--- config.mk ---
export PLATFORM = asap7
export DESIGN_NAME = lab3_encoder_8to3
export DESIGN_NICKNAME = d
export VERILOG_FILES = /design/src/rtl/lab3_encoder_8to3.sv
export SDC_FILE = /design/constraint.sdc
export NUM_CORES = 1
export LEC_CHECK = 0
export BUFFER_PORTS_ARGS = -buffer_cell BUFx4_ASAP7_75t_R
export CAP_MARGIN = 20
export CORE_ASPECT_RATIO = 1.2
export CORE_MARGIN = 1
export CORE_UTILIZATION = 46
export CORNER = WC
export CTS_CLUSTER_DIAMETER = 50
export DETAILED_ROUTE_END_ITERATION = 7
export GPL_TIMING_DRIVEN = 1
export PLACE_DENSITY = 0.85
export SYNTH_ARGS = -nofsm -noshare
export SYNTH_HDL_FRONTEND = slang
export SYNTH_SLANG_ARGS = --single-unit
--- constraint.sdc ---
# times in ps, capacitances in fF
create_clock -name clk -period 350 [get_ports clk]
set_input_delay 70 -clock clk [delete_from_list [all_inputs] [get_ports clk]]
set_output_delay 70 -clock clk [all_outputs]
set_load 0.5 [all_outputs]
--- src/rtl/lab3_encoder_8to3.sv ---
// lab3_encoder_8to3: latches request pulses and hands out one pending index at a time over valid/ready.
// Define LAB3_ENC_ROUND_ROBIN_EN for round-robin selection; fixed highest-index priority otherwise.
module lab3_encoder_8to3 (
    input  logic       clk,
    input  logic       rst_n,
    input  logic [7:0] req,
    input  logic       ready,
    output logic       valid,
    output logic [2:0] idx,
    output logic [7:0] pending,
    output logic       overrun
);
    typedef enum logic {IDLE, PRESENT} state_t;
    state_t state_q, state_d;
    logic [7:0] pending_q, pending_d, clr;
    logic [2:0] idx_q, idx_d, sel;
    logic valid_q, valid_d, overrun_q, overrun_d, hs;
    assign hs = valid_q && ready;
    assign clr = hs ? 8'(1) << idx_q : '0;
    // a request landing on the bit being acked re-arms it instead of counting as an overrun
    assign pending_d = (pending_q & ~clr) | req;
    assign overrun_d = |(req & pending_q & ~clr);
`ifdef LAB3_ENC_ROUND_ROBIN_EN
    logic [2:0] ptr_q, cand;
    always_comb begin
        sel = '0;
        cand = '0;
        for (int k = 8; k >= 1; k--) begin
            cand = ptr_q + 3'(k);
            if (pending_q[cand]) sel = cand;
        end
    end
    always_ff @(posedge clk or negedge rst_n)
        if (!rst_n) ptr_q <= 3'd7;
        else if (hs) ptr_q <= idx_q;
`else
    always_comb begin
        sel = '0;
        for (int i = 0; i < 8; i++)
            if (pending_q[i]) sel = 3'(i);
    end
`endif
    // selection only happens in IDLE, so a presented index is never preempted
    always_comb begin
        state_d = state_q;
        idx_d = idx_q;
        valid_d = valid_q;
        if (state_q == IDLE) begin
            valid_d = 1'b0;
            if (pending_q != '0) begin
                idx_d = sel;
                valid_d = 1'b1;
                state_d = PRESENT;
            end
        end else if (ready) begin
            valid_d = 1'b0;
            state_d = IDLE;
        end
    end
    always_ff @(posedge clk or negedge rst_n) begin
        if (!rst_n) begin
            state_q <= IDLE;
            pending_q <= '0;
            idx_q <= '0;
            valid_q <= 1'b0;
            overrun_q <= 1'b0;
        end else begin
            state_q <= state_d;
            pending_q <= pending_d;
            idx_q <= idx_d;
            valid_q <= valid_d;
            overrun_q <= overrun_d;
        end
    end
    assign valid = valid_q;
    assign idx = idx_q;
    assign pending = pending_q;
    assign overrun = overrun_q;
endmodule

==> impl_metrics.py, run 1 <==
metrics = {
    "grt": {
        "grt_pass1_wl_um": 395,
        "groute.usage.overall_pct": 6.92,
        "grt_pass1_vias": 918,
        "grt_max_degree": 15,
        "grt_overflow": 0,
    },
    "clocking": {
        "ctsHoldBuffers": 0,
        "cts_root_buf": "BUFx2",
        "clkLatencyLatePin_ps": 63,
        "cts.path.max_buffers": 2,
        "htreeDepth": 1,
        "cts_tree": "built",
        "clock-sinks": 14,
        "clk_pin_slew_ps": 38,
        "cts_buffers": 3,
    },
    "pwr": {
        "p_per_area_nw_per_um2": 8460,
        "ir_drop_mv": 4.64,
        "p_leak_nw": 188,
    },
    "setup_path": {
        "cpPeakStageDelay_ps": 109,
        "startpoint_type": "flip-flop",
        "cp_max_fo": 5,
        "crit_path_top_delay_cell": "DFFASRHQNx1",
        "reg2reg_from": "idx[1]",
        "reg2reg_to": "overrun",
        "path_class": "flip-flop to flip-flop",
        "cp.depth": 5,
        "cp.buffers_inverters": 1,
        "path_cells": "INVx3, OR5x1, AO32x1, AO221x1, OR4x1",
        "ff2ff_setup_slack_ps": -15,
        "r2r_cells": 5,
        "endpoint_kind": "flip-flop",
        "cp_data_required_time_ps": 407,
        "cp_top_family": "simple AND/OR/NAND/NOR gates",
        "startpoint": "idx[1]",
        "cp.arrival_ps": 422,
    },
    "yosys": {
        "synth_comb_area_leader": "simple AND/OR/NAND/NOR gates",
        "synth_commonest_cells": "DFFASRHQNx1 (14), INVx1 (13), AO21x1 (11)",
        "synth_area_leader_cell": "DFFASRHQNx1",
        "ys_types": 20,
        "async_flop_share_pct": 100,
        "syn_avg_cell_area_um2": 0.140,
        "netlist_instances": 75,
        "ys_seq_elements": 14,
        "synth-xor-area-share_pct": 0,
        "synth-seq-area-share_pct": 50.5,
        "synthSimpleGateAreaFrac_pct": 20.8,
        "yosysTopAreaCellShare_pct": 50.5,
        "synthesis.area_um2": 10.5,
        "synth-compound-area-share_pct": 20.2,
        "synthFlopType": "DFFASRHQNx1",
        "synth.area.top_cells": "DFFASRHQNx1 (50%), AO21x1 (9.2%), OR5x1 (6.7%)",
        "post-synth-top-count-cell": "DFFASRHQNx1",
        "synthAdderAreaFrac_pct": 0,
        "yosysWarnings": 1,
    },
    "route": {
        "drcViolationCount": 0,
        "drt_iter0_markers": 18,
        "vias_per_cell": 5.55,
        "vias": 955,
        "m2_length_um": 94,
        "drt-pass1-iter-count": 2,
        "wl_m4_um": 22,
        "ant_nets": 0,
        "wirelength_um": 252,
        "avgRoutedWirePerCell_um": 1.47,
        "m3_length_um": 127,
    },
    "placement": {
        "placed_cell_area_um2": 15.5,
        "dp_hpwl_um": 197,
        "port_buffers": 23,
        "dpl.cell_count": 162,
        "gp_congestion": 0.504,
    },
    "sta": {
        "finalHoldViolations": 0,
        "clock_skew_ps": 5.10,
        "relSlewSlack_pct": 72.7,
        "tns_ps": -14.6,
        "fin_crit_sh_pct": 104,
        "worst_slew_pin_slew_ps": 87.3,
        "max_freq_mhz": 2740,
        "drv_slew": 0,
        "final.setup.worst_slack_ps": -14.6,
        "setup_viol_count_final": 1,
        "finalCriticalPeriod_ps": 365,
        "grt_setup_unrepaired": "yes",
    },
    "layout": {
        "stdcell_area_um2": 16.4,
        "seq_area_um2": 5.31,
        "fin_cells": 172,
        "area_growth_syn_to_layout_pct": 56.0,
        "num-fill-cells": 112,
        "diodes": 0,
        "multi_input_area_um2": 4.32,
        "layout-drive-gt1-share_pct": 43.3,
        "fin_nets": 147,
    },
    "min_path": {
        "min_path_type": "input port to asynchronous set/reset pin",
    },
    "floorplan": {
        "initial_core_util_pct": 47.4,
        "die-area_um2": 46.0,
        "rows": 19,
        "core_um2": 22.2,
        "ioPinCount": 24,
        "die_h_um": 7.24,
        "die_w_um": 6.36,
    },
    "outcome": {
        "outcome": "finished with violations",
        "violations": "negative setup slack",
    },
    "flow_run": {
        "maxCapViolCount": 0,
    },
}
-- layout make-up --
class | count | share of cell area [%]
flip-flops and latches | 14 | 32.4
multi-input cells | 43 | 26.3
repair buffers | 44 | 24.8
well taps | 38 | 6.76
inverters | 16 | 4.71
tie cells | 14 | 3.73
clock buffers | 3 | 1.33
-- logic make-up after synthesis --
kind of cell / after synthesis
other cells: 1
flops: 14
simple gates: 22
compound gates: 21
buf+inv: 17
-- state kept, by name, indices dropped and copies added, names as in the netlist --
register	cells
idx	3
overrun	1
pending	8
state_q	1
valid	1
-- routing by layer --
| layer | up-vias | GRT usage, % | share of wire [%] |
|---|---|---|---|
| M1 | 372 | - | - |
| M2 | 510 | 13.6 | 37 |
| M3 | 61 | 14.5 | 50 |
| M4 | 12 | 2.68 | 8.7 |
| M5 | 0 | 3.14 | 2.8 |
| M6 | 0 | 0 | 0 |
| M7 | - | 0 | 0 |
-- power breakdown --
part	total, mW	leakage (nW)	internal [mW]	switching, mW
Combinational	0.0673	143	0.0374	0.0298
Clock	0.0181	2.83	0.00689	0.0112
Sequential	0.0534	41.5	0.0458	0.00751
Total	0.139	188	0.0901	0.0485
-- metrics by stage --
| step | utilization, % | hold WS, ps | power (mW) | setup WS, ps |
|---|---|---|---|---|
| finish | 74.0 | 8.21 | 0.139 | -14.6 |
| CTS | 72.5 | 8.29 | 0.133 | -14.4 |
| detailed placement | 69.9 | 81.4 | 0.110 | -25.5 |
| global route | 74.0 | 5.74 | 0.142 | -22.9 |
| global placement | 69.9 | 80.9 | 0.108 | -13.8 |
| floorplan | - | 41.8 | 0.0842 | -12.7 |
-- worst max path at each step --
stage               to  slack, ps
6_report       overrun        -15
5_1_grt        overrun        -23
4_1_cts        overrun        -14
3_5_place_dp   overrun        -25
3_3_place_gp   overrun        -14
2_1_floorplan  overrun        -13
-- layout by cell type (no fill, tap or decap), types with 3 or more instances in the layout --
cell and instances:
BUFx4 21, BUFx2 19, DFFASRHQNx1 14, TIEHIx1 14
INVx1 12, AO21x1 11, OR5x1 6, AND2x2 4
BUFx3 4, INVx2 3, NAND2x1 3, OR4x1 3
AND4x1 3
-- what timing repair did --
item	CTS	global route
resized for setup	4	4
cloned	0	0
setup buffers	4	3
pin swaps	3	2
setup endpoints to repair	4	5
(Power assumes the default switching activity.)
==> run 2: changes to the inputs <==
--- a/config.mk
+++ b/config.mk
@@ -5,16 +5,18 @@
 export SDC_FILE = /design/constraint.sdc
 export NUM_CORES = 1
 export LEC_CHECK = 0
+export ABC_CLOCK_PERIOD_IN_PS = 350
 export BUFFER_PORTS_ARGS = -buffer_cell BUFx4_ASAP7_75t_R
 export CAP_MARGIN = 20
 export CORE_ASPECT_RATIO = 1.2
 export CORE_MARGIN = 1
-export CORE_UTILIZATION = 46
+export CORE_UTILIZATION = 40
 export CORNER = WC
 export CTS_CLUSTER_DIAMETER = 50
+export CTS_CLUSTER_SIZE = 8
 export DETAILED_ROUTE_END_ITERATION = 7
 export GPL_TIMING_DRIVEN = 1
-export PLACE_DENSITY = 0.85
+export PLACE_DENSITY = 0.76
 export SYNTH_ARGS = -nofsm -noshare
 export SYNTH_HDL_FRONTEND = slang
 export SYNTH_SLANG_ARGS = --single-unit
==> run 2 against run 1 <==
  * The flow still finishes with violations (negative setup slack)
  * Register-to-register slack worse by 3 ps
  * Die area is 10% higher
  * Global-route usage is 0.41 points lower
==> impl_metrics.py, run 2 (same netlist as run 1, synthesis figures left out) <==
metrics = {
    "route": {
        "vias_per_cell": 5.70,
        "wirelength_um": 254,
        "avgRoutedWirePerCell_um": 1.45,
        "drt_iter0_markers": 10,
        "drt-pass1-iter-count": 2,
        "ant_nets": 0,
        "vias": 998,
        "drcViolationCount": 0,
    },
    "grt": {
        "grt_max_degree": 15,
        "grt_pass1_wl_um": 406,
        "groute.usage.overall_pct": 6.51,
        "grt_overflow": 0,
        "grt_pass1_vias": 910,
    },
    "setup_path": {
        "cp_data_required_time_ps": 409,
        "path_class": "flip-flop to flip-flop",
        "endpoint_kind": "flip-flop",
        "cp.arrival_ps": 426,
        "startpoint_type": "flip-flop",
        "reg2reg_from": "idx[2]",
        "r2r_cells": 5,
        "cp_max_fo": 5,
        "ff2ff_setup_slack_ps": -17,
        "reg2reg_to": "overrun",
    },
    "clocking": {
        "htreeDepth": 1,
        "cts_tree": "built",
        "clkLatencyLatePin_ps": 64,
        "cts_buffers": 3,
        "clk_pin_slew_ps": 41,
        "clock-sinks": 14,
        "cts_root_buf": "BUFx2",
        "cts.path.max_buffers": 2,
    },
    "layout": {
        "area_growth_syn_to_layout_pct": 59.6,
        "final_common_cell": "BUFx4",
        "final_cell_mix": "BUFx4 (20), BUFx2 (18), DFFASRHQNx1 (14), TIEHIx1 (14), INVx1 (13)",
        "final_core_util_pct": 66.9,
        "fin_nets": 147,
        "layout-drive-gt1-share_pct": 43.0,
        "largest_reg_flops": 8,
        "diodes": 0,
        "num-fill-cells": 134,
    },
    "pwr": {
        "p_per_area_nw_per_um2": 8990,
        "ir_drop_mv": 4.07,
        "power_mw": 0.151,
        "p_leak_nw": 197,
    },
    "sta": {
        "finalHoldViolations": 0,
        "final.setup.worst_slack_ps": -17.4,
        "relSlewSlack_pct": 72.5,
        "clock_skew_ps": 5.56,
        "max_freq_mhz": 2720,
        "fin_crit_sh_pct": 105,
        "worst_slew_pin_slew_ps": 88.1,
        "grt_setup_unrepaired": "yes",
        "finalCriticalPeriod_ps": 367,
        "drv_slew": 0,
        "setup_viol_count_final": 2,
    },
    "outcome": {
        "violations": "negative setup slack",
        "outcome": "finished with violations",
    },
    "placement": {
        "gp_congestion": 0.509,
        "port_buffers": 23,
        "dp_hpwl_um": 205,
    },
    "floorplan": {
        "die_w_um": 6.68,
        "die-area_um2": 50.9,
        "core_um2": 25.1,
        "initial_core_util_pct": 41.9,
        "ioPinCount": 24,
        "die_h_um": 7.62,
        "rows": 20,
    },
    "flow_run": {
        "maxCapViolCount": 0,
    },
    "min_path": {
        "min_path_type": "input port to asynchronous set/reset pin",
    },
}
## run 2: changes by cell type in the layout (fill, tap and decap cells not counted)
cell / previous run / this run
INVx1: 12 / 13
INVx3: 1 / 2
BUFx4f: 1 / 2
BUFx4: 21 / 20
BUFx2: 19 / 18
BUFx3: 4 / 3
BUFx6f: 2 / 4
BUFx8: 0 / 1
INVx2: 3 / 1
## run 2: power breakdown
group | switching, mW | leakage [nW] | total [mW] | internal (mW)
clock | 0.0122 | 6.13 | 0.0265 | 0.0143
sequential | 0.00768 | 41.5 | 0.0535 | 0.0458
combinational | 0.0299 | 149 | 0.0709 | 0.0409
total | 0.0497 | 197 | 0.151 | 0.101
## run 2: metrics by stage
stage	cells	worst slack, ps	TNS [ps]	hold slack, ps	cell area [um^2]
after floorplan	88	-12.7	-12.7	41.8	11.1
after global placement	166	-17.5	-17.5	81.4	15.7
after detailed placement	166	-21.9	-21.9	81.7	15.7
after CTS	171	-15.7	-22.1	5.04	16.3
after global routing	175	-25.8	-46.5	2.01	16.8
final	175	-17.4	-24.8	5.34	16.8
## run 2: area by class of cell
type,instances,area [um^2],area share (%)
Multi-Input combinational cell,43,4.32,25.7
Clock buffer,4,0.394,2.35
Tie cell,14,0.612,3.65
Inverter,16,0.773,4.60
Sequential cell,14,5.31,31.6
Timing Repair Buffer,44,4.21,25.1
Tap cell,40,1.17,6.95
## run 2: critical path, cell delays in order (launching register included)
cell and delay (ps):
DFFASRHQNx1 121, NAND2x1 29, OR4x1 62, AO32x1 50, AO221x1 48, OR4x1 51
## run 2: timing repair
item / CTS / global route
pin swaps: 2 / 0
setup endpoints to repair: 3 / 8
hold buffers: 0 / 0
setup buffers: 1 / 4
gates resized for setup: 3 / 9
## run 2: how the worst max path moves through the flow
stage	from	to	cells past startpoint
final	idx[2]	overrun	5
after global routing	idx[2]	overrun	5
after CTS	valid	overrun	4
after detailed placement	ready	overrun	6
after global placement	ready	overrun	6
after floorplan	idx[1]	overrun	5
## run 2: layer usage
metal | part of all wire [%] | global-route usage [%] | wire length [um]
M5 | 5.9 | 3.40 | 15
M4 | 9.4 | 2.46 | 24
M2 | 33 | 12.9 | 83
M6 | 0 | 0 | 0
M7 | 0 | 0 | 0
M3 | 51 | 13.2 | 130
==> run 3: changes to the inputs <==
--- a/config.mk
+++ b/config.mk
@@ -8,7 +8,7 @@
 export ABC_CLOCK_PERIOD_IN_PS = 350
 export BUFFER_PORTS_ARGS = -buffer_cell BUFx4_ASAP7_75t_R
 export CAP_MARGIN = 20
-export CORE_ASPECT_RATIO = 1.2
+export CORE_ASPECT_RATIO = 1.5
 export CORE_MARGIN = 1
 export CORE_UTILIZATION = 40
 export CORNER = WC
==> run 3 against run 2 <==
  * The flow still finishes with violations (negative setup slack)
  * Power shrank 3.4%
  * Critical path depth did not move
  * First-iteration DRC count up 20%
  * Register-to-register slack worse by 8 ps
  * Final cell count is 1.1% higher
  * Maximum frequency is 2.0% lower
  * Worst hold slack worse by 0.34 ps
==> impl_metrics.py, run 3 (same netlist as run 1, synthesis figures left out) <==
metrics = {
    "floorplan": {
        "die_h_um": 8.28,
        "die_w_um": 6.19,
        "initial_core_util_pct": 42.6,
        "die-area_um2": 51.2,
        "ioPinCount": 24,
        "core_um2": 24.7,
        "rows": 22,
    },
    "setup_path": {
        "cp_data_required_time_ps": 412,
        "startpoint_type": "flip-flop",
        "path_class": "flip-flop to flip-flop",
        "cpPeakStageDelay_ps": 119,
        "crit_path_top_delay_cell": "DFFASRHQNx1",
        "path_cells": "INVx3, OR5x1, AO32x1, AO221x1, OR4x1",
        "endpoint_kind": "flip-flop",
        "cp.arrival_ps": 438,
        "cp_max_fo": 4,
    },
    "clocking": {
        "ctsHoldBuffers": 0,
        "clkLatencyLatePin_ps": 63,
        "clock-sinks": 14,
        "htreeDepth": 1,
        "cts_root_buf": "BUFx2",
        "cts.path.max_buffers": 2,
        "cts_buffers": 3,
        "clk_pin_slew_ps": 41,
        "cts_tree": "built",
    },
    "placement": {
        "dp_hpwl_um": 218,
        "gp_congestion": 0.501,
        "port_buffers": 23,
    },
    "pwr": {
        "p_seq_share_pct": 37.7,
        "p_per_area_nw_per_um2": 8750,
        "p_int_mw": 0.0961,
        "ir_drop_mv": 4.00,
        "p_leak_nw": 188,
        "pwr-share-comb_pct": 44.2,
        "switching_share_pct": 33.9,
        "clockPowerShare_pct": 18.2,
        "power.switching_mw": 0.0494,
    },
    "sta": {
        "relSlewSlack_pct": 71.5,
        "holdWs_ps": 5.00,
        "drv_slew": 0,
        "fin_crit_sh_pct": 107,
        "worst_slew_pin_slew_ps": 91.2,
        "max_freq_mhz": 2670,
        "finalHoldViolations": 0,
        "clock_skew_ps": 4.99,
        "grt_setup_unrepaired": "yes",
        "finalCriticalPeriod_ps": 375,
        "final.setup.worst_slack_ps": -25.1,
        "setup_viol_count_final": 2,
    },
    "grt": {
        "grt_pass1_wl_um": 420,
        "grt_max_degree": 15,
        "groute.usage.overall_pct": 6.90,
        "grt_pass1_vias": 967,
        "grt_overflow": 0,
    },
    "route": {
        "avgRoutedWirePerCell_um": 1.49,
        "vias_per_cell": 5.46,
        "drt_iter0_markers": 12,
        "ant_nets": 0,
        "drcViolationCount": 0,
        "drt-pass1-iter-count": 4,
        "vias": 967,
        "wirelength_um": 263,
        "wl_m4_um": 23,
        "m2_length_um": 82,
        "m3_length_um": 139,
    },
    "layout": {
        "final_core_util_pct": 67.4,
        "fin_nets": 145,
        "diodes": 0,
        "area_growth_syn_to_layout_pct": 58.4,
        "largest_reg_flops": 8,
        "num-fill-cells": 141,
        "final_common_cell": "BUFx4",
        "multi_input_area_um2": 4.32,
        "layout-drive-gt1-share_pct": 42.9,
        "final_cell_mix": "BUFx4 (20), BUFx2 (17), DFFASRHQNx1 (14), TIEHIx1 (14), INVx1 (12)",
        "seq_area_um2": 5.31,
    },
    "min_path": {
        "min_path_type": "input port to asynchronous set/reset pin",
    },
    "flow_run": {
        "maxCapViolCount": 0,
    },
    "outcome": {
        "outcome": "finished with violations",
        "violations": "negative setup slack",
    },
}
-- run 3: cell count changes in the layout (fill, tap and decap cells not counted), sizes merged --
cell and change:
BUF -2
-- run 3: metal layers --
layer,part of all wire (%),track usage [%],vias to the layer above
M7,0,0,-
M6,0,0,0
M5,6.8,3.66,0
M4,8.7,2.99,27
M3,53,14.5,65
M2,31,12.4,506
M1,-,-,369
-- run 3: per-stage QoR --
step	setup TNS [ps]	instances	setup slack [ps]	power, mW	cell area, um^2
after floorplan	-12.7	88	-12.7	0.0842	11.1
after global placement	-11.3	171	-11.3	0.110	15.9
after detailed placement	-15.8	171	-15.8	0.111	15.9
after CTS	-19.4	176	-17.3	0.141	16.4
after global routing	-44.0	177	-30.2	0.150	16.7
final	-30.2	177	-25.1	0.146	16.7
-- run 3: critical path, delay by kind of cell, from the launching register on --
| kind | cells | cell delay, ps |
|---|---|---|
| buf+inv | 1 | 28 |
| simple gates | 2 | 129 |
| flops | 1 | 119 |
| compound gates | 2 | 98 |
-- run 3: power by group through the flow --
| stage | registers, mW | clock network, mW | logic [mW] |
|---|---|---|---|
| finish | 0.0549 | 0.0265 | 0.0644 |
| global route | 0.0555 | 0.0276 | 0.0674 |
| CTS | 0.0546 | 0.0266 | 0.0593 |
| detailed placement | 0.0564 | 0 | 0.0549 |
| global placement | 0.0560 | 0 | 0.0545 |
| floorplan | 0.0542 | 0 | 0.0301 |
-- run 3: cell type report --
type                            count  share of cell area [%]
Clock buffer                        4                    2.36
Inverter                           16                    4.64
Multi-Input combinational cell     43                    25.9
Sequential cell                    14                    31.9
Tap cell                           44                    7.71
Tie cell                           14                    3.68
Timing Repair Buffer               42                    23.8
-- run 3: final timing paths --
path	to	slack (ps)	start	depth (start not counted)
setup / recovery	overrun	-25	idx[1]	5
hold / removal	pending[6]	5	rst_n	1
setup reg to reg	overrun	-25	idx[1]	5
hold reg to reg	valid	102	state_q	2
max in group asynchronous	state_q	320	rst_n	1
min in group clk	pending[7]	40	req[7]	2
-- run 3: repair_timing --
action                                  in CTS  in global routing
endpoints found under the setup margin       4                  7
endpoints found under the hold margin        0                  0
resized for setup                            2                  8
setup buffers                                1                  2
pin swaps                                    2                  0
